$ cat config.mk
export PLATFORM = ihp-sg13g2
export DESIGN_NAME = xgmii_tx_arbiter
export DESIGN_NICKNAME = d
export VERILOG_FILES = /design/src/rtl/xgmii_tx_arbiter.sv
export SDC_FILE = /design/constraint.sdc
export NUM_CORES = 1
export LEC_CHECK = 0
export ABC_AREA = 0
export BUFFER_PORTS_ARGS = -buffer_cell sg13g2_buf_4
export CORE_ASPECT_RATIO = 0.5
export CORE_MARGIN = 17
export CORE_UTILIZATION = 41
export DETAILED_ROUTE_END_ITERATION = 8
export SYNTH_ARGS = -nofsm -noshare
export SYNTH_HDL_FRONTEND = slang
export SYNTH_SLANG_ARGS = --single-unit
export TNS_END_PERCENT = 20
$ cat constraint.sdc
create_clock -name sys_clk -period 1.4 [get_ports sys_clk]
set_clock_uncertainty 0.05 [all_clocks]
set_input_delay 0.28 -clock sys_clk [delete_from_list [all_inputs] [get_ports sys_clk]]
set_output_delay 0.28 -clock sys_clk [all_outputs]
set_load 0.05 [all_outputs]
$ cat src/rtl/xgmii_tx_arbiter.sv
// Round-robin arbiter for four requesters sharing one XGMII TX port, with an
// enforced inter-frame gap and a grant-length watchdog.
module xgmii_tx_arbiter #(
  parameter int IFG_CYCLES       = 2,
  parameter int MAX_FRAME_CYCLES = 1200
) (
  input  logic        sys_clk,
  input  logic        sys_rst,
  input  logic [3:0]  req,
  input  logic [3:0]  done,
  input  logic        link_up,
  output logic [3:0]  gnt,
  output logic [1:0]  active_port,
  output logic        busy,
  output logic        timeout_pulse,
  output logic [15:0] timeout_cnt
);
  // state | meaning
  // IDLE  | no grant; arbitrate when link is up and any req is set
  // GRANT | gnt one-hot to active_port until its done or watchdog expiry
  // IFG   | gnt held low for IFG_CYCLES, then back to IDLE
  typedef enum logic [1:0] {
    IDLE  = 2'd0,
    GRANT = 2'd1,
    IFG   = 2'd2
  } state_t;

  localparam int CW = $clog2(MAX_FRAME_CYCLES + 1);
  localparam int IW = (IFG_CYCLES > 1) ? $clog2(IFG_CYCLES) : 1;
  localparam logic [CW-1:0] CYC_MAX  = CW'(MAX_FRAME_CYCLES);
  localparam logic [IW-1:0] IFG_LOAD = (IFG_CYCLES > 0) ? IW'(IFG_CYCLES - 1) : '0;
  localparam state_t        REL_STATE = (IFG_CYCLES > 0) ? IFG : IDLE;

  state_t        state_q, state_d;
  logic [3:0]    gnt_q, gnt_d;
  logic [1:0]    ptr_q, ptr_d;
  logic [1:0]    ap_q, ap_d;
  logic          busy_q, busy_d;
  logic          pulse_q, pulse_d;
  logic [15:0]   tcnt_q, tcnt_d;
  logic [CW-1:0] cyc_q, cyc_d;
  logic [IW-1:0] ifg_q, ifg_d;

  logic [1:0]    pick;
  logic [1:0]    cand;
  logic          found;

  always_comb begin
    state_d = state_q;
    gnt_d   = gnt_q;
    ptr_d   = ptr_q;
    ap_d    = ap_q;
    pulse_d = 1'b0;
    tcnt_d  = tcnt_q;
    cyc_d   = cyc_q;
    ifg_d   = ifg_q;
    pick    = ptr_q;
    cand    = ptr_q;
    found   = 1'b0;

    // first set request at or above the round-robin pointer, wrapping
    for (int i = 0; i < 4; i++) begin
      cand = ptr_q + 2'(i);
      if (!found && req[cand]) begin
        pick  = cand;
        found = 1'b1;
      end
    end

    case (state_q)
      IDLE: begin
        if (link_up && found) begin
          state_d = GRANT;
          gnt_d   = 4'b0001 << pick;
          ap_d    = pick;
          ptr_d   = pick + 2'd1;
          cyc_d   = CW'(1);
        end
      end
      GRANT: begin
        if (done[ap_q] || (cyc_q == CYC_MAX)) begin
          state_d = REL_STATE;
          gnt_d   = '0;
          cyc_d   = '0;
          ifg_d   = IFG_LOAD;
          // a done landing on the final allowed cycle is a normal release
          if (!done[ap_q]) begin
            pulse_d = 1'b1;
            if (tcnt_q != 16'hFFFF) tcnt_d = tcnt_q + 16'd1;
          end
        end else begin
          cyc_d = cyc_q + CW'(1);
        end
      end
      IFG: begin
        if (ifg_q == '0) state_d = IDLE;
        else             ifg_d   = ifg_q - IW'(1);
      end
      default: state_d = IDLE;
    endcase

    busy_d = (state_d != IDLE);
  end

  always_ff @(posedge sys_clk) begin
    if (sys_rst) begin
      state_q <= IDLE;
      gnt_q   <= '0;
      ptr_q   <= '0;
      ap_q    <= '0;
      busy_q  <= 1'b0;
      pulse_q <= 1'b0;
      tcnt_q  <= '0;
      cyc_q   <= '0;
      ifg_q   <= '0;
    end else begin
      state_q <= state_d;
      gnt_q   <= gnt_d;
      ptr_q   <= ptr_d;
      ap_q    <= ap_d;
      busy_q  <= busy_d;
      pulse_q <= pulse_d;
      tcnt_q  <= tcnt_d;
      cyc_q   <= cyc_d;
      ifg_q   <= ifg_d;
    end
  end

  assign gnt           = gnt_q;
  assign active_port   = ap_q;
  assign busy          = busy_q;
  assign timeout_pulse = pulse_q;
  assign timeout_cnt   = tcnt_q;
endmodule

# Yosys cells after proc, flatten, opt, wreduce, memory -nomap -nowiden

Cells that the tools add are included.

Shift operators: 1
Bitwise operators: 3
Magnitude comparators: 5
Eq/ne operators: 6
$add $sub $neg: 7
Muxes and demuxes: 31
Reduce and logical (&&, ||, !) cells: 18

Operator list:

| kind                                                                         | number |
|---|---|
| 11-bit two-way mux                                                           | 2 |
| 11-bit one-hot mux with 2 select lines                                       | 1 |
| 16-bit by 1-bit adder with 16-bit output, second input constant              | 1 |
| 16-bit inequality test, second input constant                                | 1 |
| 2-bit by 3-bit less-than comparator with 1-bit output, second input constant | 5 |
| 1-bit two-way mux                                                            | 12 |
| 2-bit two-way mux                                                            | 6 |
| 11-bit by 1-bit adder with 11-bit output, second input constant              | 1 |
| 11-bit equality test, second input constant                                  | 1 |
| 1-bit binary-select mux with 2-bit select                                    | 5 |
| 4-bit two-way mux                                                            | 2 |
| 4-bit one-hot mux with 2 select lines                                        | 1 |
| 2-bit one-hot mux with 3 select lines                                        | 1 |
| 2-bit AND reduction                                                          | 3 |
| 2-bit nonzero test                                                           | 3 |
| 2-bit by 1-bit adder with 2-bit output, second input constant                | 2 |
| 2-bit adder, second input constant                                           | 2 |
| 1-bit logical AND                                                            | 4 |
| 2-bit inequality test, second input constant                                 | 2 |
| 4-bit AND reduction                                                          | 1 |
| 1-bit by 2-bit << shifter with 4-bit output, first input constant            | 1 |
| 1-bit zero test                                                              | 3 |
| 1-bit inverter                                                               | 3 |
| 3-bit AND reduction                                                          | 1 |
| 7 further kinds                                                              | 7 |

Input port bits: 11
Word-level logic and storage cells: 80
Output and inout port bits: 24
Register bits: 40

# Logic depth before layout (Yosys ltp)

Gate-level depths: netlist (run 1).

Depth after elaboration: 16
Gate-level depth with buffers: 6
Mapped depth without buffers: 5

# Worst setup path after synthesis (run 1)

OpenSTA, ideal clock, no wires.

Path kind: register to register
Start: reg ap_q[0] (netlist: active_port[0])
End: reg tcnt_q[6] (netlist: timeout_cnt[6])
Clock period less this slack: 1,486 ps
Arrival: 1,314 ps
Setup slack: -86 ps
Required time: 1,228 ps
Cell stages (with the launch flop): 6
Library setup time: 122 ps
Path buffers: 1
Cells stage by stage: dfrbpq_1 -> mux4_1 -> or4_1 -> buf_2 -> nor4_1 -> mux2_1

Cells in the longest elaborated chain, start to end: 4
Elaborated cells on any way between the ends: 5
Those cells by class: 2 x mux; 1 x bitwise; 2 x reduce/logical

RTL lines:

| what                                                      | RTL line | source |
|---|---|---|
| start: declaration                                        | 37       | `logic [1:0] ap_q, ap_d;` |
| start signal: assignment                                  | 120      | `ap_q <= ap_d;` |
| 1-bit binary-select mux with 2-bit select (*)             | 81, 87   |  |
| 1-bit two-way mux (not written as such) (*)               | 81, 87   |  |
| 1-bit logical OR / 1-bit inverter (equally long branches) | -        |  |
| 4-bit AND reduction (no line) (*)                         | -        |  |
| end signal: assignment                                    | 123      | `tcnt_q <= tcnt_d;` |
| end: declaration                                          | 40       | `logic [15:0] tcnt_q, tcnt_d;` |

Every way passes the cells marked *; elsewhere a longest branch is shown, timed or not. The select of a mux whose other input is x is not followed.
A chain may end at the register's enable or synchronous reset.

# Worst setup path after layout (run 1)

Start: reg cyc_q[4]
End: reg tcnt_q[1] (netlist: timeout_cnt[1])

Cells in the longest elaborated chain, start to end: 3

RTL lines:

| what                          | RTL line | source |
|---|---|---|
| start: declaration            | 41       | `logic [CW-1:0] cyc_q, cyc_d;` |
| start signal: assignment      | 124      | `cyc_q <= cyc_d;` |
| 11-bit equality test          | 81       | `if (done[ap_q] \|\| (cyc_q == CYC_MAX)) begin` |
| 1-bit logical OR              | 81       |  |
| 4-bit AND reduction (no line) | -        |  |

Every way passes these cells.

==> results of run 1 <==
worst max-delay path, stage by stage, from the launching register on:
cell and delay (ns):
sg13g2_dfrbpq_1 0.23, sg13g2_and2_1 0.14, sg13g2_nand3b_1 0.12, sg13g2_or4_1 0.30
sg13g2_nor3_1 0.16, sg13g2_mux2_1 0.18
cells by family (layout without fill, tap and decap cells):
kind of cell,count (synthesis),count (layout)
mux,9,9
xor+xnor,9,9
simple gates,136,136
compound gates,43,43
flops,40,40
other cells,1,40
buf+inv,21,89
Yosys cell counts:
library cell,instances,share of area (%)
sg13g2_nand3b_1,7,2.2
sg13g2_nor3_1,10,2.2
sg13g2_mux2_1,8,3.5
sg13g2_and2_1,7,1.5
sg13g2_nand4_1,6,1.6
sg13g2_mux4_1,1,0.93
sg13g2_a21oi_1,18,4.0
sg13g2_dfrbpq_1,40,48
sg13g2_buf_1,8,1.4
sg13g2_nor4_1,7,1.9
sg13g2_nor2_1,28,4.9
sg13g2_or3_1,3,0.93
sg13g2_nand2b_1,4,0.88
sg13g2_or2_1,2,0.44
sg13g2_nor3_2,3,1.2
sg13g2_xnor2_1,9,3.2
sg13g2_and4_1,4,1.4
sg13g2_and3_1,5,1.5
sg13g2_buf_4,1,0.35
sg13g2_tiehi,1,0.18
sg13g2_a21o_1,1,0.31
sg13g2_o21ai_1,22,4.9
sg13g2_nand2_1,21,3.7
sg13g2_a21oi_2,1,0.35
sg13g2_nand3_1,11,2.4
sg13g2_buf_2,1,0.22
sg13g2_or4_1,3,1.1
sg13g2_inv_1,11,1.5
sg13g2_a221oi_1,1,0.35
sg13g2_nor2b_1,15,3.3
stage by stage:
| step | area [µm²] | setup TNS [ns] | total power, W |
|---|---|---|---|
| after floorplan | 4390 | -0.104 | 0.00176 |
| after global placement | 5020 | -0.0109 | 0.00183 |
| after detailed placement | 5020 | -0.0185 | 0.00183 |
| after CTS | 5290 | 0 | 0.00269 |
| after global routing | 5310 | -0.0148 | 0.00276 |
| final | 5310 | 0 | 0.00266 |
registers in the layout (all words and copies together) (netlist names):
register	flops
active_port	2
busy	1
ptr_q	2
ifg_q	1
state_q	2
gnt	4
timeout_cnt	16
cyc_q	11
timeout_pulse	1
layout make-up:
type	count	area share, %
clock buffer	16	4.96
inverter	11	1.13
multi-input combinational	197	38.1
sequential	40	37.0
tie	40	5.47
timing repair buffer	62	13.4
metal layers:
layer / wire length [µm] / part of all wire (%) / track usage (%) / vias to the layer above
Metal3: 3240 / 45 / 8.94 / 32
Metal4: 128 / 1.8 / 0.0766 / 0
Metal5: 0 / 0 / 0 / -
Metal1: - / - / - / 1106
Metal2: 3850 / 53 / 13.6 / 854
timing repair:
item	4_1_cts	5_1_grt
setup endpoints to repair	0	2
endpoints found under the hold margin	0	0
resized for setup	0	2
report_power, final:
group	switching (W)	internal (W)
Sequential	0.0000178	0.00159
Clock	0.000314	0.000528
Combinational	0.000126	0.0000891
Total	0.000458	0.00221
cells in the final DEF (no fill, tap or decap), types with 4 or more instances in the layout:
| cell | count |
|---|---|
| sg13g2_nor3_1 | 10 |
| sg13g2_buf_4 | 35 |
| sg13g2_nand3b_1 | 7 |
| sg13g2_and3_1 | 5 |
| sg13g2_xnor2_1 | 9 |
| sg13g2_buf_1 | 31 |
| sg13g2_and2_1 | 7 |
| sg13g2_mux2_1 | 8 |
| sg13g2_nand4_1 | 6 |
| sg13g2_dfrbpq_1 | 39 |
| sg13g2_nor2b_1 | 15 |
| sg13g2_nand3_1 | 11 |
| sg13g2_tiehi | 40 |
| sg13g2_o21ai_1 | 22 |
| sg13g2_nor4_1 | 5 |
| sg13g2_nand2b_1 | 4 |
| sg13g2_nand2_1 | 21 |
| sg13g2_and4_1 | 4 |
| sg13g2_buf_8 | 9 |
| sg13g2_inv_1 | 11 |
| sg13g2_a21oi_1 | 18 |
| sg13g2_nor2_1 | 28 |
path summary, 6_finish.rpt:
path                                                     to  cells after the start
worst max-delay path            timeout_cnt[1]$_SDFFE_PP0P_                      5
worst min-delay path                    gnt[0]$_SDFFE_PP0P_                      2
worst max register to register  timeout_cnt[1]$_SDFFE_PP0P_                      5
worst min register to register          gnt[0]$_SDFFE_PP0P_                      2
==> results_dict.tcl, run 1 <==
set metrics [dict create \
    ys_warn_count 1 \
    instances_no_fill 366 \
    clk_root_buffer_cell "sg13g2_buf_8" \
    cts.htree.levels 3 \
    compound_cell_area_share_of_the_yosys_netlist_pct 9.85 \
    syn_inst 259 \
    startpoint "cyc_q[4]$_SDFFE_PP0P_" \
    ff_latch_area_mm2 0.00196 \
    number_of_antenna_violations_at_the_first_check_in_global_routing 0 \
    first_pass_iters 4 \
    hold_viol_final 0 \
    post_synth_instance_area_mm2 0.00411 \
    synth_xor_xnor_area_share_pct 3.18 \
    synth_comb_area_leader "simple AND/OR/NAND/NOR gates" \
    hold_class "reg -> reg" \
    initial_core_util_pct 42.8 \
    worst-endpoint-required_ns 1.40 \
    vdd.ir_drop.worst_mv 5.60 \
    timing_worst_slew_pin_value_ns 0.268 \
    timing.critical_path.from_type "register" \
    fin_hold_ws_ns 0.267 \
    slew_violations 0 \
    status "completed" \
    synth-seq-cells 40 \
    grt_pass1_vias 2044 \
    detail_route.vias_per_cell 5.44 \
    floorplan.tapcells 0 \
    io_buffers 34 \
    yosys.area_share.simple_pct 31.2 \
    fillerInstances 538 \
    coreArea_mm2 0.00960 \
    drv_fanout 0 \
    detailedPlace.worstSlack_ns -0.0185 \
    post-place-cells 350 \
    path_max_fanout 6 \
    tritoncts "done" \
    cap_violations 0 \
    reg2reg_from "cyc_q[4]$_SDFFE_PP0P_" \
    synthesized_area_per_cell_um2 15.9 \
    setup_viol_count_final 0 \
    cp_data_arrival_time_ns 1.30 \
    cellPowerDensity_mw_per_mm2 502 \
    worst_slew_margin_rel_pct 89.3 \
    floorplan.die.width_um 176 \
    leakage_power_nw 294 \
    multi_input_comb_area_mm2 0.00202 \
    clock_path_buffers 2 \
    grt_first_pass_wirelength_um 11700 \
    drt-initial-drc-count 70 \
    gr-usage-all-layers_pct 5.50 \
    pin_count 35 \
    layout_setup_ws_ns 0.103 \
    post_route_utilization_pct 55.3 \
    drcViolationCount 0 \
    finalWorstPathRequiredPeriod_ns 1.30 \
    post-route-period-util_pct 92.7 \
    dr_total_vias 1992 \
    n_antenna_cell 0 \
    sum_of_net_half_perimeters_after_detailed_placement_um 5690 \
    synth_mux_area_share_pct 4.46 \
    cts-buffers-inserted 9 \
    synthDistinctLibCells 30 \
    drive_above_1_share_pct 14.8 \
    drt_wl_total_um 7220 \
    globalplace.congestion 0.482 \
    globalRoute.totalOverflow 0 \
    net_count_of_the_finished_layout 372 \
    fmax_mhz 771 \
    cts_sinks 40 \
    clk_pin_slew_worst_paths_ns 0.03 \
    seq_area_frac_synth_pct 47.7 \
    areaGrowthSynthToFinish_pct 29.1 \
    timing.setup.critical_path_class "reg -> reg" \
    rows 18 \
    clkLatencyLatePin_ns 0.17 \
    cts_setup_buffers 0 \
    cts.hold.buffers_added 0 \
    ant_nets 0 \
    endpoint_kind "register" \
    grt_start_max_net_pins 9 \
    die_height_um 105 \
    die_area_mm2 0.0184 \
    post_drt_wl_per_cell_um 19.7 \
    regToRegSetupSlack_ns 0.10 \
    worst_hold_startpoint "gnt[0]$_SDFFE_PP0P_" \
]
Note: power is estimated with default switching activity, not from simulation.
==> inputs of run 2 (changes only) <==
--- a/config.mk
+++ b/config.mk
@@ -7,10 +7,13 @@
 export LEC_CHECK = 0
 export ABC_AREA = 0
 export BUFFER_PORTS_ARGS = -buffer_cell sg13g2_buf_4
+export CELL_PAD_IN_SITES_DETAIL_PLACEMENT = 1
+export CELL_PAD_IN_SITES_GLOBAL_PLACEMENT = 1
 export CORE_ASPECT_RATIO = 0.5
 export CORE_MARGIN = 17
 export CORE_UTILIZATION = 41
 export DETAILED_ROUTE_END_ITERATION = 8
+export PLACE_DENSITY_LB_ADDON = 0.1
 export SYNTH_ARGS = -nofsm -noshare
 export SYNTH_HDL_FRONTEND = slang
 export SYNTH_SLANG_ARGS = --single-unit
==> run 2 against run 1 <==
Compared with the run above:
- maximum frequency shrank 4.6%
- die area is the same
- sequential share of layout area shrank 0.28 points
- hold slack lost 0.067 ns
- clock-buffer cell count is the same
- critical path type unchanged
- largest cell class unchanged
==> results_dict.tcl, run 2 (synthesized netlist as in run 1, its figures left out) <==
set metrics [dict create \
    total_power_w 0.00267 \
    layout.cells.most_common_list "sg13g2_tiehi (40), sg13g2_dfrbpq_1 (39), sg13g2_buf_1 (36), sg13g2_buf_4 (35), sg13g2_nor2_1 (28)" \
    cap_violations 0 \
    grt_start_max_net_pins 9 \
    max_reg_flops 16 \
    initial_core_util_pct 42.8 \
    timing.setup.critical_path_class "reg -> reg" \
    cts.hold.buffers_added 0 \
    sum_of_net_half_perimeters_after_detailed_placement_um 6750 \
    globalplace.congestion 0.500 \
    fmax_mhz 735 \
    grt_setup_unrepaired "true" \
    pin_count 35 \
    slew_violations 0 \
    n_antenna_cell 0 \
    die_area_mm2 0.0184 \
    detail_route.vias_per_cell 5.52 \
    clkLatencyLatePin_ns 0.17 \
    status "completed" \
    leakage_power_nw 255 \
    drive_above_1_share_pct 15.6 \
    fin_hold_ws_ns 0.200 \
    post-route-period-util_pct 97.2 \
    grt_first_pass_wirelength_um 14300 \
    worst-endpoint-required_ns 1.40 \
    timing.critical_path.from_type "register" \
    floorplan.tapcells 0 \
    vdd.ir_drop.worst_mv 15.9 \
    timing_worst_slew_pin_value_ns 0.296 \
    drt_wl_total_um 8550 \
    grt_pass1_vias 2222 \
    part_of_the_total_power_dissipated_in_the_clock_network_pct 31.6 \
    critical_path.cell_chain "mux4_1, or4_1, buf_1, nor3_1, mux2_1" \
    areaGrowthSynthToFinish_pct 30.1 \
    p_sw_share_pct 17.6 \
    seq_power_share_pct 60.1 \
    ant_nets 0 \
    gr-usage-all-layers_pct 6.79 \
    post-place-cells 351 \
    post_drt_wl_per_cell_um 23.0 \
    tritoncts "done" \
    endpoint_kind "register" \
    cts-buffers-inserted 9 \
    die_height_um 105 \
    cellPowerDensity_mw_per_mm2 500 \
    io_buffers 34 \
    cp_buf_inv_count 1 \
    setup_viol_count_final 0 \
    clk_root_buffer_cell "sg13g2_buf_8" \
    first_pass_iters 4 \
    dr_total_vias 2049 \
    power.share.combinational_pct 8.3 \
    drv_fanout 0 \
    number_of_antenna_violations_at_the_first_check_in_global_routing 0 \
    cp_slowest_cell "sg13g2_or4_1" \
    clock_path_buffers 2 \
    globalRoute.totalOverflow 0 \
    path_max_fanout 6 \
    instances_no_fill 371 \
    fillerInstances 672 \
    net_count_of_the_finished_layout 377 \
    largest_stage_delay_worst_path_ns 0.30 \
    cp_data_arrival_time_ns 1.36 \
    net-switching-power_w 0.000470 \
    coreArea_mm2 0.00960 \
    layout.cells.most_common "sg13g2_tiehi" \
    finalWorstPathRequiredPeriod_ns 1.36 \
    fin_setup_tns_ns 0 \
    rows 18 \
    drt-initial-drc-count 113 \
    floorplan.die.width_um 176 \
    cpLargestDelayFamily "multiplexers" \
    drcViolationCount 0 \
    internal_power_w 0.00220 \
    worst_slew_margin_rel_pct 88.2 \
    hold_viol_final 0 \
    cts.htree.levels 3 \
    cts_sinks 40 \
    hold_class "in -> reg" \
    clk_pin_slew_worst_paths_ns 0.03 \
]
==> run 2: cell types whose count changed in the layout (fill, tap and decap cells not counted), sizes merged <==
cell | previous run | this run
buf | 78 | 83
==> run 2: worst reg2reg max path: stages, from the launching register on <==
cell and delay (ns):
sg13g2_dfrbpq_2 0.20, sg13g2_mux4_1 0.29, sg13g2_or4_1 0.30, sg13g2_buf_1 0.10, sg13g2_nor3_1 0.12, sg13g2_mux2_1 0.19
==> run 2: worst paths after layout <==
check	from	end	cells after the start	slack [ns]
worst max-delay path	active_port[0]$_SDFFE_PP0P_	timeout_cnt[1]$_SDFFE_PP0P_	5	0.04
worst min-delay path	sys_rst	timeout_cnt[0]$_SDFFE_PP0P_	2	0.20
worst max register to register	active_port[0]$_SDFFE_PP0P_	timeout_cnt[1]$_SDFFE_PP0P_	5	0.04
worst min register to register	gnt[0]$_SDFFE_PP0P_	gnt[0]$_SDFFE_PP0P_	2	0.26
==> run 2: per-stage QoR <==
stage	cell area, µm²	setup slack [ns]	utilization [%]
CTS	5290	0.0533	55.1
global placement	5030	-0.0183	52.4
global route	5350	-0.00779	55.7
floorplan	4390	-0.0409	-
finish	5350	0.0393	55.7
detailed placement	5030	-0.0400	52.4
==> run 2: area by class of cell <==
class	instances	area (µm²)	share of cell area (%)
multi-input cells	197	2030	37.9
flip-flops and latches	40	1960	36.7
repair buffers	67	746	13.9
tie cells	40	290	5.43
clock buffers	16	263	4.92
inverters	11	59.9	1.12
==> run 2: what timing repair did <==
item                       in CTS  in global routing
setup endpoints to repair       0                  7
setup buffers                   0                  4
gates resized for setup         0                  6
==> run 2: metal layers <==
layer   wire length [µm]  share of wire [%]  global-route usage (%)  vias to the layer above
Metal1                 -                  -                       -                     1120
Metal2              4850                 57                    17.6                      913
Metal3              3600                 42                    10.5                       16
Metal4               100                1.2                       0                        0
Metal5                 0                  0                       0                        -
==> run 2: power by group through the flow <==
stage          Clock (W)  Sequential (W)  Combinational (W)
2_1_floorplan          0         0.00164           0.000116
3_3_place_gp           0         0.00162           0.000212
3_5_place_dp           0         0.00162           0.000220
4_1_cts         0.000872         0.00161           0.000221
5_1_grt         0.000915         0.00161           0.000247
6_report        0.000845         0.00161           0.000223
==> inputs of run 3 (changes only) <==
--- a/config.mk
+++ b/config.mk
@@ -6,12 +6,13 @@
 export NUM_CORES = 1
 export LEC_CHECK = 0
 export ABC_AREA = 0
-export BUFFER_PORTS_ARGS = -buffer_cell sg13g2_buf_4
+export BUFFER_PORTS_ARGS = -buffer_cell sg13g2_buf_2
 export CELL_PAD_IN_SITES_DETAIL_PLACEMENT = 1
 export CELL_PAD_IN_SITES_GLOBAL_PLACEMENT = 1
 export CORE_ASPECT_RATIO = 0.5
 export CORE_MARGIN = 17
 export CORE_UTILIZATION = 41
+export CTS_BUF_LIST = sg13g2_buf_4 sg13g2_buf_8 sg13g2_buf_16
 export DETAILED_ROUTE_END_ITERATION = 8
 export PLACE_DENSITY_LB_ADDON = 0.1
 export SYNTH_ARGS = -nofsm -noshare
==> run 3 against run 2 <==
Compared with the run above:
- die area is the same
- combinational power shrank 6%
- final area shrank 4.5%
- power shrank 1.9%
- non-clock buffer count shrank 7
- largest power group unchanged
==> results_dict.tcl, run 3 (synthesized netlist as in run 1, its figures left out) <==
set metrics [dict create \
    status "completed" \
    timing_worst_slew_pin_value_ns 0.322 \
    grt_pass1_vias 2109 \
    startpoint "active_port[0]$_SDFFE_PP0P_" \
    internal_power_w 0.00215 \
    worst_slew_margin_rel_pct 87.2 \
    dr_total_vias 2063 \
    io_buffers 34 \
    sum_of_net_half_perimeters_after_detailed_placement_um 6340 \
    coreArea_mm2 0.00960 \
    slew_violations 0 \
    grt_first_pass_wirelength_um 13500 \
    critical_path.cell_chain "mux4_1, or4_1, nor4_1, mux2_1" \
    drive_above_1_share_pct 15.1 \
    clk_pin_slew_worst_paths_ns 0.03 \
    hold_class "reg -> reg" \
    cts_setup_buffers 0 \
    number_of_antenna_violations_at_the_first_check_in_global_routing 0 \
    leakage_power_nw 265 \
    vdd.ir_drop.worst_mv 7.56 \
    timing.rr.end "timeout_cnt[6]$_SDFFE_PP0P_" \
    metal4RoutedLength_um 114 \
    pin_count 35 \
    net_count_of_the_finished_layout 370 \
    clock_path_buffers 2 \
    power.share.combinational_pct 8.0 \
    n_antenna_cell 0 \
    globalplace.congestion 0.496 \
    gr-usage-all-layers_pct 6.43 \
    hold_viol_final 0 \
    metal2Wirelength_um 4450 \
    dpl-instance-area_mm2 0.00482 \
    max_reg_flops 16 \
    grt_start_max_net_pins 9 \
    areaGrowthSynthToFinish_pct 24.2 \
    fmax_mhz 737 \
    metal3RoutedLength_um 3590 \
    path_max_fanout 6 \
    reg2reg_from "active_port[0]$_SDFFE_PP0P_" \
    drcViolationCount 0 \
    regToRegSetupSlack_ns 0.04 \
    post-route-period-util_pct 96.9 \
    part_of_the_total_power_dissipated_in_the_clock_network_pct 30.8 \
    drv_fanout 0 \
    p_sw_share_pct 17.9 \
    largest_stage_delay_worst_path_ns 0.30 \
    clk_root_buffer_cell "sg13g2_buf_8" \
    die_height_um 105 \
    seq_power_share_pct 61.3 \
    post_drt_wl_per_cell_um 22.5 \
    cts.hold.buffers_added 0 \
    reg2regPathDepth 4 \
    timing.critical_path.from_type "register" \
    layout.cells.most_common_list "sg13g2_tiehi (40), sg13g2_dfrbpq_1 (39), sg13g2_buf_2 (36), sg13g2_nor2_1 (27)" \
    drt-initial-drc-count 97 \
    layout.cells.most_common "sg13g2_tiehi" \
    globalRoute.totalOverflow 0 \
    setup_viol_count_final 0 \
    cellPowerDensity_mw_per_mm2 514 \
    cap_violations 0 \
    cp-endpoint "timeout_cnt[6]$_SDFFE_PP0P_" \
    post_route_utilization_pct 53.2 \
    detail_route.vias_per_cell 5.67 \
    tritoncts "done" \
    first_pass_iters 4 \
    die_area_mm2 0.0184 \
    worst-endpoint-required_ns 1.41 \
    floorplan.die.width_um 176 \
    grt_setup_unrepaired "true" \
    cp_slowest_cell "sg13g2_or4_1" \
    initial_core_util_pct 42.8 \
    finished_layout_cell_area_mm2 0.00510 \
    floorplan.tapcells 0 \
    endpoint_kind "register" \
    rows 18 \
    post_cts_resize_count 0 \
    cts_sinks 40 \
    total_power_w 0.00262 \
    clkLatencyLatePin_ns 0.17 \
    drt_wl_total_um 8180 \
    cp_data_arrival_time_ns 1.36 \
    cts.htree.levels 3 \
    ant_nets 0 \
    timing.setup.critical_path_class "reg -> reg" \
    cts-buffers-inserted 9 \
    net-switching-power_w 0.000470 \
    finalWorstPathRequiredPeriod_ns 1.36 \
]
## run 3: cell count changes in the layout (fill, tap and decap cells not counted), moves of 7 or more
| cell | previous run | this run |
|---|---|---|
| sg13g2_buf_4 | 35 | 2 |
| sg13g2_buf_2 | 3 | 36 |
| sg13g2_buf_1 | 36 | 22 |
| sg13g2_inv_1 | 11 | 18 |
## run 3: stage by stage
stage	hold slack (ns)	std cells	setup WS [ns]	setup TNS, ns
finish	0.260	364	0.0428	0
detailed placement	0.257	348	-0.0685	-0.0889
global placement	0.246	348	-0.0160	-0.0160
CTS	0.266	364	0.00702	0
floorplan	0.236	298	-0.0409	-0.104
global route	0.282	364	-0.0380	-0.0421
## run 3: power by group through the flow
stage | Clock (W) | Combinational, W | Sequential, W
6_report | 0.000807 | 0.000209 | 0.00161
5_1_grt | 0.000880 | 0.000236 | 0.00161
4_1_cts | 0.000835 | 0.000208 | 0.00161
3_5_place_dp | 0 | 0.000207 | 0.00162
3_3_place_gp | 0 | 0.000201 | 0.00162
2_1_floorplan | 0 | 0.000116 | 0.00164
## run 3: worst max-delay path, delay by kind of cell (launching register included)
family / cells / cell delay [ns]
multiplexers: 2 / 0.48
flip-flops: 1 / 0.20
AND/OR/NAND/NOR: 2 / 0.51
## run 3: area by class of cell
cell class / count / area (µm²)
sequential: 40 / 1960
clock inverter: 7 / 38.1
inverter: 11 / 59.9
timing repair buffer: 60 / 515
multi-input combinational: 197 / 2030
fill: 675 / 4500
clock buffer: 9 / 212
tie: 40 / 290
## run 3: metal layers
layer,part of all wire (%),track usage (%)
Metal2,54,16.0
Metal3,44,10.5
Metal4,1.4,0
Metal5,0.33,0
## run 3: worst min path at each step
stage,slack (ns),depth (start not counted),to,from
6_report,0.26,2,gnt[0]$_SDFFE_PP0P_,gnt[0]$_SDFFE_PP0P_
3_3_place_gp,0.25,2,ifg_q$_SDFFE_PP0P_,ifg_q$_SDFFE_PP0P_
5_1_grt,0.28,2,gnt[1]$_SDFFE_PP0P_,gnt[1]$_SDFFE_PP0P_
2_1_floorplan,0.24,2,ifg_q$_SDFFE_PP0P_,ifg_q$_SDFFE_PP0P_
3_5_place_dp,0.26,2,gnt[0]$_SDFFE_PP0P_,gnt[0]$_SDFFE_PP0P_
4_1_cts,0.27,2,gnt[0]$_SDFFE_PP0P_,gnt[0]$_SDFFE_PP0P_
